$ cat src/rtl/bp_pkg.sv
// Shared types and constants for the branch resolve stage and its training FIFO.
// Contents:
//   PC_STEP      sequential fetch increment
//   bru_state_e  resolve-stage FSM states (RUN, SQUASH)
//   train_rec_t  one training record handed to the gselect predictor
//   next_pc()    architecturally correct successor of a resolved instruction
package bp_pkg;

  localparam logic [31:0] PC_STEP = 32'd4;

  typedef enum logic {
    RUN    = 1'b0,
    SQUASH = 1'b1
  } bru_state_e;

  typedef struct packed {
    logic [31:0] pc;
    logic [31:0] target;
    logic        isbranch;
    logic        taken;
  } train_rec_t;

  // Only a taken branch leaves the sequential path; the sum wraps modulo 2^32.
  function automatic logic [31:0] next_pc(input logic [31:0] pc,
                                          input logic        isbranch,
                                          input logic        taken,
                                          input logic [31:0] target);
    return (isbranch && taken) ? target : pc + PC_STEP;
  endfunction

endpackage

$ cat src/rtl/bp_train_fifo.sv
// Training record FIFO: up to two pushes and two pops per cycle, registered read side.
// Ports:
//   clk, rst          clock, synchronous active-high reset (empties the FIFO)
//   push_count        number of records to write this cycle (0..2)
//   push_rec0/1       records to write; rec0 is the older one
//   hold              consumer stalled: no pop, outputs invalid next cycle
//   count             current occupancy (registered)
//   out_valid0/1      registered pop results; out_valid1 implies out_valid0
//   out_rec0/1        popped records, oldest in rec0
module bp_train_fifo
  import bp_pkg::*;
#(
  parameter int DEPTH = 8
) (
  input  logic                     clk,
  input  logic                     rst,
  input  logic [1:0]               push_count,
  input  train_rec_t               push_rec0,
  input  train_rec_t               push_rec1,
  input  logic                     hold,
  output logic [$clog2(DEPTH):0]   count,
  output logic                     out_valid0,
  output logic                     out_valid1,
  output train_rec_t               out_rec0,
  output train_rec_t               out_rec1
);

  localparam int PW = $clog2(DEPTH);
  localparam int CW = PW + 1;

  train_rec_t      mem [DEPTH];
  logic [PW-1:0]   rd_ptr;
  logic [PW-1:0]   wr_ptr;
  logic [PW-1:0]   rd_ptr_n1;
  logic [PW-1:0]   wr_ptr_n1;
  logic [1:0]      pop_count;

  // DEPTH is a power of two, so pointer arithmetic wraps for free.
  assign rd_ptr_n1 = rd_ptr + PW'(1);
  assign wr_ptr_n1 = wr_ptr + PW'(1);

  // Pop as much as is stored, at most two, based only on the registered count.
  always_comb begin
    pop_count = 2'd0;
    if (!hold) begin
      pop_count = (count >= CW'(2)) ? 2'd2 : count[1:0];
    end
  end

  // Storage has no reset; a reset only needs to rewind the pointers.
  always_ff @(posedge clk) begin
    if (push_count != 2'd0) begin
      mem[wr_ptr] <= push_rec0;
    end
    if (push_count == 2'd2) begin
      mem[wr_ptr_n1] <= push_rec1;
    end
  end

  always_ff @(posedge clk) begin
    if (rst) begin
      rd_ptr     <= '0;
      wr_ptr     <= '0;
      count      <= '0;
      out_valid0 <= 1'b0;
      out_valid1 <= 1'b0;
      out_rec0   <= '0;
      out_rec1   <= '0;
    end else begin
      wr_ptr     <= wr_ptr + PW'(push_count);
      rd_ptr     <= rd_ptr + PW'(pop_count);
      count      <= count + CW'(push_count) - CW'(pop_count);
      out_valid0 <= (pop_count != 2'd0);
      out_valid1 <= (pop_count == 2'd2);
      out_rec0   <= (pop_count != 2'd0) ? mem[rd_ptr] : '0;
      out_rec1   <= (pop_count == 2'd2) ? mem[rd_ptr_n1] : '0;
    end
  end

endmodule

$ cat src/rtl/branch_resolve_unit.sv
// Dual-slot branch resolution: detects mispredicts, issues a one-cycle fetch redirect,
// squashes wrong-path input for SQUASH_CYC cycles and queues training records for the
// gselect predictor. Slot 0 is always the older instruction.
// Ports:
//   clk, rst                      clock, synchronous active-high reset
//   res_valid/pc/isbranch/taken/target/pred_target 0/1   resolved instruction inputs
//   res_ready                     inputs accepted this cycle
//   redirect_valid, redirect_pc   registered refetch request
//   train_hold                    predictor stall
//   train_valid/isbranch/taken/address_branch/address_result 0/1   training records
//   cnt_branches, cnt_mispredict  wrapping event counters
module branch_resolve_unit
  import bp_pkg::*;
#(
  parameter int DEPTH      = 8,
  parameter int SQUASH_CYC = 2
) (
  input  logic        clk,
  input  logic        rst,
  input  logic        res_valid0,
  input  logic        res_valid1,
  input  logic [31:0] res_pc0,
  input  logic [31:0] res_pc1,
  input  logic        res_isbranch0,
  input  logic        res_isbranch1,
  input  logic        res_taken0,
  input  logic        res_taken1,
  input  logic [31:0] res_target0,
  input  logic [31:0] res_target1,
  input  logic [31:0] pred_target0,
  input  logic [31:0] pred_target1,
  output logic        res_ready,
  output logic        redirect_valid,
  output logic [31:0] redirect_pc,
  input  logic        train_hold,
  output logic        train_valid0,
  output logic        train_valid1,
  output logic        isbranch0,
  output logic        isbranch1,
  output logic        taken0,
  output logic        taken1,
  output logic [31:0] address_branch0,
  output logic [31:0] address_branch1,
  output logic [31:0] address_result0,
  output logic [31:0] address_result1,
  output logic [31:0] cnt_branches,
  output logic [31:0] cnt_mispredict
);

  localparam int CW = $clog2(DEPTH) + 1;
  localparam int SW = (SQUASH_CYC > 1) ? $clog2(SQUASH_CYC) : 1;

  bru_state_e    state, state_next;
  logic [SW-1:0] squash_cnt, squash_cnt_next;
  logic [CW-1:0] fifo_count;

  logic [31:0]   actual0, actual1;
  logic          mispred0, mispred1;
  logic          acc0, acc1, mis0, mis1, any_mis;
  logic          enq0, enq1;
  logic [1:0]    push_count;
  logic [1:0]    branch_inc;
  train_rec_t    rec0, rec1, push_rec0, push_rec1, out_rec0, out_rec1;

  // Two free entries guarantee a 2-wide push always fits, even under train_hold.
  assign res_ready = (state == RUN) && (fifo_count <= CW'(DEPTH - 2));

  assign actual0  = next_pc(res_pc0, res_isbranch0, res_taken0, res_target0);
  assign actual1  = next_pc(res_pc1, res_isbranch1, res_taken1, res_target1);
  assign mispred0 = (pred_target0 != actual0);
  assign mispred1 = (pred_target1 != actual1);

  // A slot-0 mispredict makes slot 1 wrong-path, so it is never accepted.
  assign acc0    = res_valid0 && res_ready;
  assign acc1    = res_valid1 && res_ready && !(acc0 && mispred0);
  assign mis0    = acc0 && mispred0;
  assign mis1    = acc1 && mispred1;
  assign any_mis = mis0 || mis1;

  // A mispredicting non-branch (false BTB hit) still trains, with isbranch=0.
  assign enq0 = acc0 && (res_isbranch0 || mispred0);
  assign enq1 = acc1 && (res_isbranch1 || mispred1);

  assign rec0 = '{pc: res_pc0, target: res_target0, isbranch: res_isbranch0, taken: res_taken0};
  assign rec1 = '{pc: res_pc1, target: res_target1, isbranch: res_isbranch1, taken: res_taken1};

  // Compact enqueued records so the oldest always lands in push slot 0.
  always_comb begin
    push_count = 2'd0;
    push_rec0  = '0;
    push_rec1  = '0;
    if (enq0) begin
      push_rec0  = rec0;
      push_rec1  = rec1;
      push_count = enq1 ? 2'd2 : 2'd1;
    end else if (enq1) begin
      push_rec0  = rec1;
      push_count = 2'd1;
    end
  end

  assign branch_inc = {1'b0, enq0 && res_isbranch0} + {1'b0, enq1 && res_isbranch1};

  // Squash window: counter loaded with SQUASH_CYC-1 so res_ready stays low SQUASH_CYC cycles.
  always_comb begin
    state_next      = state;
    squash_cnt_next = squash_cnt;
    case (state)
      RUN: begin
        if (any_mis) begin
          state_next      = SQUASH;
          squash_cnt_next = SW'(SQUASH_CYC - 1);
        end
      end
      SQUASH: begin
        if (squash_cnt == '0) begin
          state_next = RUN;
        end else begin
          squash_cnt_next = squash_cnt - SW'(1);
        end
      end
      default: state_next = RUN;
    endcase
  end

  always_ff @(posedge clk) begin
    if (rst) begin
      state          <= RUN;
      squash_cnt     <= '0;
      redirect_valid <= 1'b0;
      redirect_pc    <= '0;
      cnt_branches   <= '0;
      cnt_mispredict <= '0;
    end else begin
      state          <= state_next;
      squash_cnt     <= squash_cnt_next;
      redirect_valid <= any_mis;
      if (any_mis) begin
        redirect_pc <= mis0 ? actual0 : actual1;
      end
      cnt_branches   <= cnt_branches + 32'(branch_inc);
      cnt_mispredict <= cnt_mispredict + 32'(any_mis);
    end
  end

  bp_train_fifo #(
    .DEPTH(DEPTH)
  ) u_fifo (
    .clk       (clk),
    .rst       (rst),
    .push_count(push_count),
    .push_rec0 (push_rec0),
    .push_rec1 (push_rec1),
    .hold      (train_hold),
    .count     (fifo_count),
    .out_valid0(train_valid0),
    .out_valid1(train_valid1),
    .out_rec0  (out_rec0),
    .out_rec1  (out_rec1)
  );

  assign isbranch0       = out_rec0.isbranch;
  assign isbranch1       = out_rec1.isbranch;
  assign taken0          = out_rec0.taken;
  assign taken1          = out_rec1.taken;
  assign address_branch0 = out_rec0.pc;
  assign address_branch1 = out_rec1.pc;
  assign address_result0 = out_rec0.target;
  assign address_result1 = out_rec1.target;

endmodule
$ cat config.mk
export PLATFORM = ihp-sg13g2
export DESIGN_NAME = branch_resolve_unit
export DESIGN_NICKNAME = d
export VERILOG_FILES = /design/src/rtl/bp_pkg.sv /design/src/rtl/bp_train_fifo.sv /design/src/rtl/branch_resolve_unit.sv
export SDC_FILE = /design/constraint.sdc
export NUM_CORES = 2
export LEC_CHECK = 0
export BUFFER_PORTS_ARGS = -buffer_cell sg13g2_buf_2
export CORE_AREA = 18 18 423 426
export DETAILED_ROUTE_END_ITERATION = 10
export DIE_AREA = 0 0 441 444
export PLACE_DENSITY = 0.78
export RECOVER_POWER = 100
export SLEW_MARGIN = 5
export SYNTH_ARGS = -nofsm -noshare
export SYNTH_HDL_FRONTEND = slang
export SYNTH_SLANG_ARGS = --single-unit
$ cat constraint.sdc
create_clock -name clk -period 3.1 [get_ports clk]
set_input_delay 0.62 -clock clk [delete_from_list [all_inputs] [get_ports clk]]
set_output_delay 0.62 -clock clk [all_outputs]
set_load 0.005 [all_outputs]
$ cat ihp-sg13g2_excerpts/config.mk
# From ihp-sg13g2/config.mk (excerpt)
# A value set with ?= is a default, which the design's own settings replace.
export DONT_USE_CELLS += \
sg13g2_lgcp_1 \
sg13g2_sighold \
sg13g2_slgcp_1 \
sg13g2_dfrbp_2
export IO_PLACER_V ?= Metal2
export IO_PLACER_H ?= Metal3
export CORE_MARGIN ?= 17.5
export PLACE_DENSITY ?= 0.65
export MIN_ROUTING_LAYER    ?= Metal2
export MAX_ROUTING_LAYER    ?= Metal5
$ cat ihp-sg13g2_excerpts/tech.lef
# From ihp-sg13g2/lef/sg13g2_tech.lef (excerpt)
LAYER Metal1
  TYPE ROUTING ;
  DIRECTION HORIZONTAL ;
  PITCH 0.42 ;
  WIDTH 0.16 ;
END Metal1
LAYER Metal2
  TYPE ROUTING ;
  DIRECTION VERTICAL ;
  PITCH 0.48 ;
  WIDTH 0.20 ;
END Metal2
LAYER Metal3
  TYPE ROUTING ;
  DIRECTION HORIZONTAL ;
  PITCH 0.42 ;
  WIDTH 0.20 ;
END Metal3
LAYER Metal4
  TYPE ROUTING ;
  DIRECTION VERTICAL ;
  PITCH 0.48 ;
  WIDTH 0.20 ;
END Metal4
LAYER Metal5
  TYPE ROUTING ;
  DIRECTION HORIZONTAL ;
  PITCH 0.42 ;
  WIDTH 0.20 ;
END Metal5
# From ihp-sg13g2/lef/sg13g2_stdcell.lef (excerpt)
SITE CoreSite
  CLASS CORE ;
  SIZE 0.48 BY 3.78 ;
END CoreSite
$ cat ihp-sg13g2_excerpts/setRC.tcl
# From ihp-sg13g2/setRC.tcl (excerpt)
# Resistance in kohm and capacitance in pF, per um of wire. Final timing uses extracted values instead.
set_layer_rc -layer Metal2 -resistance 2.53519E-03 -capacitance 1.69121E-04
set_layer_rc -layer Metal3 -resistance 1.54329E-03 -capacitance 1.82832E-04
set_layer_rc -layer Metal4 -resistance 6.31424E-04 -capacitance 1.66454E-04
set_layer_rc -layer Metal5 -resistance 6.84051E-04 -capacitance 8.57431E-05
set_wire_rc -signal -resistance 2.07259E-03 -capacitance 1.73072E-04
set_wire_rc -clock -resistance 2.48603E-03 -capacitance 1.44812E-04
$ cat ihp-sg13g2_excerpts/cells.lib
/* Parts of the Liberty data used for synthesis and timing (excerpt, values as in the source).
   Cells: for some kinds of gate, the type with the most total area after synthesis. Some cells of
   the worst setup path after layout are included. Delay tables are given for some arcs of that
   path. Further tables are examples, with their first few index points only. Everything else is
   left out. */
/* ihp-sg13g2/lib/sg13g2_stdcell_typ_1p20V_25C.lib */
library (sg13g2_stdcell_typ_1p20V_25C) {
  delay_model : table_lookup;
  capacitive_load_unit (1,pf);
  leakage_power_unit : "1pW";
  time_unit : "1ns";
  voltage_unit : "1V";
  input_threshold_pct_fall : 50;
  input_threshold_pct_rise : 50;
  nom_temperature : 25;
  nom_voltage : 1.2;
  output_threshold_pct_fall : 50;
  output_threshold_pct_rise : 50;
  slew_lower_threshold_pct_fall : 20;
  slew_lower_threshold_pct_rise : 20;
  slew_upper_threshold_pct_fall : 80;
  slew_upper_threshold_pct_rise : 80;
  operating_conditions (sg13g2_stdcell_typ_1p20V_25C) {
    process : 1;
    temperature : 25;
    voltage : 1.2;
  }
  lu_table_template (TIMING_DELAY_7x7ds1) {
    variable_1 : input_net_transition;
    variable_2 : total_output_net_capacitance;
  }
  power_lut_template (passive_POWER_7x1ds1) {
    variable_1 : input_transition_time;
  }
  cell (sg13g2_a221oi_1) {
    area : 14.5152;
    cell_leakage_power : 157.856;
    pin (Y) {
      direction : "output";
      function : "!((A1*A2)+(B1*B2)+C1)";
    }
    pin (A1) {
      direction : "input";
      capacitance : 0.00296655;
    }
    pin (A2) {
      direction : "input";
      capacitance : 0.00300247;
    }
    pin (B1) {
      direction : "input";
      capacitance : 0.00292453;
    }
    pin (B2) {
      direction : "input";
      capacitance : 0.00302059;
    }
    pin (C1) {
      direction : "input";
      capacitance : 0.0028559;
    }
  }
  cell (sg13g2_buf_1) {
    area : 7.2576;
    cell_leakage_power : 110.317;
    pin (X) {
      direction : "output";
      function : "A";
      timing () {
        related_pin : "A";
        timing_sense : positive_unate;
        timing_type : combinational;
        cell_rise (TIMING_DELAY_7x7ds1) {
          index_1 ("0.0186, 0.0966, 0.174, 0.3294, 0.6408, 1.263, 2.5074");
          index_2 ("0.001, 0.0234, 0.039, 0.0648, 0.108, 0.18, 0.3");
          values ( \
            "0.0497009, 0.115315, 0.158891, 0.230819, 0.350969, 0.551218, 0.884669", \
            "0.0829743, 0.149228, 0.192875, 0.26469, 0.385024, 0.585176, 0.91895", \
            "0.103788, 0.170779, 0.214343, 0.286279, 0.406452, 0.606907, 0.940268", \
            "0.132908, 0.202704, 0.246186, 0.317797, 0.437829, 0.63809, 0.971759", \
            "0.172056, 0.249008, 0.292117, 0.363637, 0.483223, 0.683356, 1.01661", \
            "0.224761, 0.315172, 0.358203, 0.429152, 0.5489, 0.747993, 1.08054", \
            "0.295565, 0.406667, 0.45348, 0.525325, 0.64542, 0.845755, 1.1786" \
          );
        }
      }
    }
    pin (A) {
      direction : "input";
      capacitance : 0.00226339;
    }
  }
  cell (sg13g2_dfrbpq_1) {
    area : 48.9888;
    cell_leakage_power : 510.516;
    pin (Q) {
      direction : "output";
      function : "IQ";
    }
    pin (CLK) {
      direction : "input";
      capacitance : 0.00276968;
      internal_power () {
        rise_power (passive_POWER_7x1ds1) {
          index_1 ("0.0186, 0.0966");
          values ( \
            "0.0110468, 0.0106605" \
          );
        }
      }
    }
    pin (D) {
      direction : "input";
      capacitance : 0.00141962;
    }
    pin (RESET_B) {
      direction : "input";
      capacitance : 0.00508666;
    }
    ff (IQ,IQN) {
      clear : "RESET_B'";
      clocked_on : "CLK";
      next_state : "D";
    }
  }
  cell (sg13g2_mux4_1) {
    area : 38.1024;
    cell_leakage_power : 464.975;
    pin (X) {
      direction : "output";
      function : "(A0*(!S0*!S1))+(A1*(S0*!S1))+(A2*(!S0*S1))+(A3*(S0*S1))";
    }
    pin (A0) {
      direction : "input";
      capacitance : 0.0027824;
    }
    pin (A1) {
      direction : "input";
      capacitance : 0.00275974;
    }
    pin (A2) {
      direction : "input";
      capacitance : 0.00278105;
    }
    pin (A3) {
      direction : "input";
      capacitance : 0.00284281;
    }
    pin (S0) {
      direction : "input";
      capacitance : 0.00824878;
    }
    pin (S1) {
      direction : "input";
      capacitance : 0.00501805;
    }
  }
  cell (sg13g2_nand3_1) {
    area : 9.072;
    cell_leakage_power : 87.1848;
    pin (Y) {
      direction : "output";
      function : "!(A*B*C)";
      timing () {
        related_pin : "C";
        timing_sense : negative_unate;
        timing_type : combinational;
        cell_rise (TIMING_DELAY_7x7ds1) {
          index_1 ("0.0186, 0.0966, 0.174, 0.3294, 0.6408, 1.263, 2.5074");
          index_2 ("0.001, 0.0234, 0.039, 0.0648, 0.108, 0.18, 0.3");
          values ( \
            "0.0313866, 0.0958941, 0.139441, 0.211636, 0.330721, 0.53022, 0.861751", \
            "0.0617536, 0.139592, 0.184045, 0.255866, 0.375537, 0.575159, 0.906614", \
            "0.0792797, 0.175198, 0.224006, 0.298042, 0.417999, 0.617091, 0.948859", \
            "0.102656, 0.231595, 0.291776, 0.376799, 0.503878, 0.705288, 1.03718", \
            "0.132787, 0.314283, 0.394878, 0.504831, 0.656829, 0.876483, 1.21634", \
            "0.167397, 0.421963, 0.536974, 0.685804, 0.887002, 1.15827, 1.54223", \
            "0.202573, 0.555001, 0.719473, 0.935239, 1.21367, 1.58174, 2.07117" \
          );
        }
      }
    }
    pin (A) {
      direction : "input";
      capacitance : 0.00287977;
    }
    pin (B) {
      direction : "input";
      capacitance : 0.00300949;
    }
    pin (C) {
      direction : "input";
      capacitance : 0.00297917;
    }
  }
}
# ---- Cells and area after synthesis, for the excerpt's cell types
# cell_type n total_area_um2
set synth_cells_by_type {}
lappend synth_cells_by_type {dfrbpq_1 771 37770.4}
lappend synth_cells_by_type {mux4_1 252 9601.8}
lappend synth_cells_by_type {nand3_1 528 4790.0}
lappend synth_cells_by_type {a221oi_1 315 4572.3}
lappend synth_cells_by_type {buf_1 427 3099.0}
lappend synth_cells_by_type {{other types (34)} 3145 29636.0}
lappend synth_cells_by_type {total 5438 89469.5}

# ---- Worst setup path after layout, arc by arc
# Extracted parasitics: loads include the wires, and delays are computed at the effective capacitance, not at the whole load.
dict set report layout_launch {
  path_kind {input -> register}
  input_arrival_ns 0.6200
}
# cell_type arc edge_in_out wire_delay_in_ns input_transition_ns load_pF arc_delay_ns
set layout_arcs {}
lappend layout_arcs {buf_2 {A -> X} {rise -> rise} 0.0000 0.0001 0.0151 0.0686}
lappend layout_arcs {nand4_1 {C -> Y} {rise -> fall} 0.0002 0.0403 0.0064 0.1299}
lappend layout_arcs {buf_1 {A -> X} {fall -> fall} 0.0001 0.1051 0.0081 0.1056}
lappend layout_arcs {nor4_2 {A -> Y} {fall -> rise} 0.0001 0.0361 0.0097 0.1692}
lappend layout_arcs {buf_8 {A -> X} {rise -> rise} 0.0001 0.1454 0.0378 0.1238}
lappend layout_arcs {mux2_2 {S -> X} {rise -> fall} 0.0011 0.0366 0.0334 0.2225}
lappend layout_arcs {a21o_1 {A1 -> X} {fall -> fall} 0.0012 0.0851 0.0116 0.1480}
lappend layout_arcs {a221oi_1 {A1 -> Y} {fall -> rise} 0.0002 0.0523 0.0169 0.2616}
lappend layout_arcs {nand4_1 {B -> Y} {rise -> fall} 0.0004 0.2691 0.0032 0.1531}
lappend layout_arcs {buf_2 {A -> X} {fall -> fall} 0.0000 0.1054 0.0175 0.1225}
lappend layout_arcs {or4_1 {D -> X} {fall -> fall} 0.0005 0.0408 0.0153 0.2034}
lappend layout_arcs {a22oi_1 {A2 -> Y} {fall -> rise} 0.0002 0.0821 0.0154 0.1717}
lappend layout_arcs {buf_1 {A -> X} {rise -> rise} 0.0001 0.1688 0.0248 0.1729}
lappend layout_arcs {nand2b_2 {A_N -> Y} {rise -> rise} 0.0003 0.1078 0.0245 0.1465}
lappend layout_arcs {buf_1 {A -> X} {rise -> rise} 0.0001 0.0820 0.0035 0.0842}
lappend layout_arcs {buf_2 {A -> X} {rise -> rise} 0.0000 0.0267 0.0678 0.1573}
lappend layout_arcs {buf_8 {A -> X} {rise -> rise} 0.0048 0.1448 0.0662 0.1345}
lappend layout_arcs {nand3_1 {C -> Y} {rise -> fall} 0.0003 0.0490 0.0135 0.1439}
lappend layout_arcs {nand3_1 {C -> Y} {fall -> rise} 0.0003 0.1347 0.0052 0.0866}
dict set report layout_capture {
  t_arrival_ns 3.4355
  required_time_ns 3.3554
  slack_ns -0.0801
}

==> summary.txt <==
Route
  • Violation count after the first detailed-routing iteration: 6404
  • Vias per cell: 7.17
  • Average wire per standard cell: about 42 um
  • Drt first pass iters: 6
  • DR vias: ~52000
  • Routed WL: around 310000 um
  • DRC Markers: 0
  • Antenna viol nets, final: 0

Clocking
  • Clock buffer depth: 3
  • Htree depth: 4
  • Worst skew pair latency: about 390 ps
  • CTS tree: built
  • Clock-pin slew on the worst setup and hold paths: 30 ps
  • Clock root buffer: buf_16
  • Clock Sinks: between 700 and 800
  • Cts bufs inserted: around 110
  • Hold buffer count at CTS: 0

Setup path
  • Crit. End Element: flip-flop
  • Crit path kind: input pin to flip-flop
  • R2r startpoint: u_fifo.rd_ptr[1]
  • CP Launch Type: input pin
  • Largest stage delay, worst path: about 260 ps
  • Worst r2r dst: u_fifo.out_rec0[61]
  • Slowest CP cell: a221oi_1
  • Req. time, crit path: ~3400 ps
  • Reg-to-reg slack, setup: roughly 470 ps
  • CP top delay family: simple AND/OR/NAND/NOR gates
  • Crit path cell chain: buf_2 > nand4_1 > buf_1 > nor4_2 > buf_8 > mux2_2 > a21o_1 > a221oi_1 > nand4_1 > buf_2 > or4_1 > a22oi_1 > buf_1 > nand2b_2 > buf_1 > buf_2 > buf_8 > nand3_1 > nand3_1
  • CP arrival: 3440 ps
  • WP buf/inv: 8
  • Worst-path maximum fanout: 8
  • Reg2reg path depth: 9

Floorplanning
  • Io pins: between 400 and 500
  • Core box area: approximately 0.16 sq mm
  • Initial Util: 0.547
  • Die area: approximately 0.20 sq mm
  • Tap cells: 0
  • Die width: around 440 um
  • Die H: 444 um
  • Row count: 107

Final layout
  • Area growth, synth to finish: 24.5%
  • Fin area: roughly 0.11 sq mm
  • Final nets: 7505
  • Share of cells above drive strength 1: 0.118

Timing
  • Fin. max-slew vios: 0
  • Worst-Margin Slew: between 700 and 800 ps
  • Setup slack after layout: -80.1 ps
  • Fin. Hold Viols: 0
  • Crit share post-route: 1.03
  • Fmax: about 310 MHz
  • Clk_skew: roughly 41 ps
  • Pins over their fanout limit: 1
  • Slew margin rel.: 0.692
  • Minimum clock period: between 3000 and 4000 ps
  • Setup TNS: -1920 ps
  • RSZ-0062 raised after global routing: yes
  • Final setup vio count: ~100

Place
  • Routability Congestion: 0.714
  • Final HPWL DP: approximately 250000 um
  • Port bufs: approximately 430
  • Placed inst area: between 0.1 and 0.15 sq mm
  • Dpl ws: -520 ps

Synth
  • Synthesized area per cell: ~16 sq um
  • Yosys reg bits: 771
  • Synth top area share: 0.422
  • Top FF cell, synth: dfrbpq_1
  • Post-synth cell types: 39
  • Synth top area cells: dfrbpq_1, mux4_1, nand3_1
  • Synthesized area: ~0.089 sq mm
  • Sequential fraction of the synthesis area: 0.422
  • Dominant cell type by area after synthesis: dfrbpq_1
  • Post-Synthesis Cells: around 5400
  • Yosys warnings: 1

Hold path
  • Hold path start: state
  • Hold path depth: 1
  • Hold Crit Class: flip-flop to flip-flop
  • Min-Delay Endpoint: squash_cnt

Global route
  • Initial antenna violation count: 2
  • GRT Residual Overflow: 0
  • Vias in the first global route: roughly 49000
  • Total GRT Usage: 0.197
  • First-pass GRT wire length: 425000 um
  • Largest net degree at the start of global routing: 17

Outcome
  • Failing checks: max-fanout violations, negative setup slack
  • Outcome: complete, but fails checks

Power and ir drop
  • Worst VDD drop: about 14 mV
  • P_leak: around 4100 nW
  • Design Power: ~40 mW
  • PwrDens: between 300 and 400 mW/mm^2

Run
  • Max-cap violations: 0
-- sequential cells by signal (all words and copies together), names as in the netlist --
signal	cells
redirect_valid	1
state	1
u_fifo.out_valid0	1
cnt_mispredict	32
u_fifo.out_rec0	66
u_fifo.out_valid1	1
u_fifo.mem	528
u_fifo.rd_ptr	3
u_fifo.count	4
cnt_branches	32
squash_cnt	1
u_fifo.out_rec1	66
redirect_pc	32
u_fifo.wr_ptr	3
-- worst reg2reg max path, stage delays in order, from the launching register on --
cell	delay, ps
dfrbpq_1	430
buf_1	320
buf_1	320
buf_1	240
buf_1	290
buf_1	350
mux4_1	310
nor2b_1	80
a21oi_1	100
nor2_1	50
-- cell usage after synthesis (15+ instances only) --
master      n
a21o_1     34
a21oi_1   263
a221oi_1  315
a22oi_1    59
and2_1     39
and3_1     30
and4_1     34
buf_1     427
buf_2     160
buf_4      74
buf_8      73
dfrbpq_1  771
inv_1     349
mux2_1     52
mux4_1    252
nand2_1   435
nand2b_1   37
nand3_1   528
nand4_1    61
nor2_1    422
nor2b_1   156
nor3_1    219
nor4_1     36
o21ai_1   301
or2_1      80
or3_1      33
or4_1      15
xnor2_1    95
xor2_1     46
-- logic make-up after synthesis --
family	synth area share
AND/OR/NAND/NOR	0.212
flip-flops	0.422
multiplexers	0.118
other	0.0000811
XOR/XNOR	0.0229
AO/OA/AOI/OAI	0.120
buffers and inverters	0.105
-- routing by layer --
metal / global-route usage / vias to the layer above / wire, um
Metal1: - / 23100 / -
Metal2: 0.412 / 23900 / 117000
Metal3: 0.323 / 4830 / 136000
Metal4: 0.0530 / 630 / 45800
Metal5: 0.0114 / - / 9650
-- worst max-delay path by stage --
stage / start / to / slack [ps] / cells after the start
after CTS: res_pc1[5] / u_fifo.mem[7][55] / 2 / 18
after detailed placement: res_pc0[8] / u_fifo.mem[7][32] / -520 / 19
after global routing: res_pc0[10] / u_fifo.mem[1][59] / -50 / 19
after global placement: res_pc0[8] / u_fifo.mem[7][32] / -510 / 19
final: res_pc0[10] / u_fifo.mem[0][8] / -80 / 19
after floorplan: res_pc0[9] / u_fifo.mem[1][59] / 110 / 21
-- final cells by class --
cell class	count	area (sq um)
Timing Repair Buffer	1717	17700
Clock buffer	130	5900
Tie cell	771	5600
Fill cell	7571	52200
Multi-Input combinational cell	3579	42500
Antenna cell	1	5.44
Inverter	350	1910
Sequential cell	771	37800
-- where the power goes --
part	switching (mW)	internal (mW)
Sequential	2.19	18.0
Combinational	5.04	5.36
Clock	3.22	6.08
Total	10.5	29.4
-- stage by stage --
stage	hold slack, ps	util	instances
after detailed placement	291	0.643	7151
after floorplan	252	-	6208
after global routing	258	0.681	7319
final	313	0.681	7319
after CTS	302	0.680	7284
after global placement	277	0.643	7151
-- cells in the final DEF (no fill, tap or decap), types with 37 or more instances in the layout --
master,count
nand4_1,61
o21ai_1,301
nor2b_1,156
nor2_1,420
and2_1,37
nand3_1,528
a22oi_1,59
xor2_1,46
mux2_1,50
buf_8,166
buf_16,159
buf_2,375
a221oi_1,315
xnor2_1,95
buf_1,1042
nand2_1,434
a21oi_1,261
nor3_1,209
or2_1,80
inv_1,349
buf_4,105
mux4_1,252
tiehi,771
dfrbpq_1,771
-- timing repair --
action	4_1_cts	5_1_grt
gates cloned	0	0
pin swaps	4	40
setup buffers	4	36
setup endpoints to repair	19	507
gates resized for setup	1	60
No activity file was read; power rests on OpenSTA's default activity.
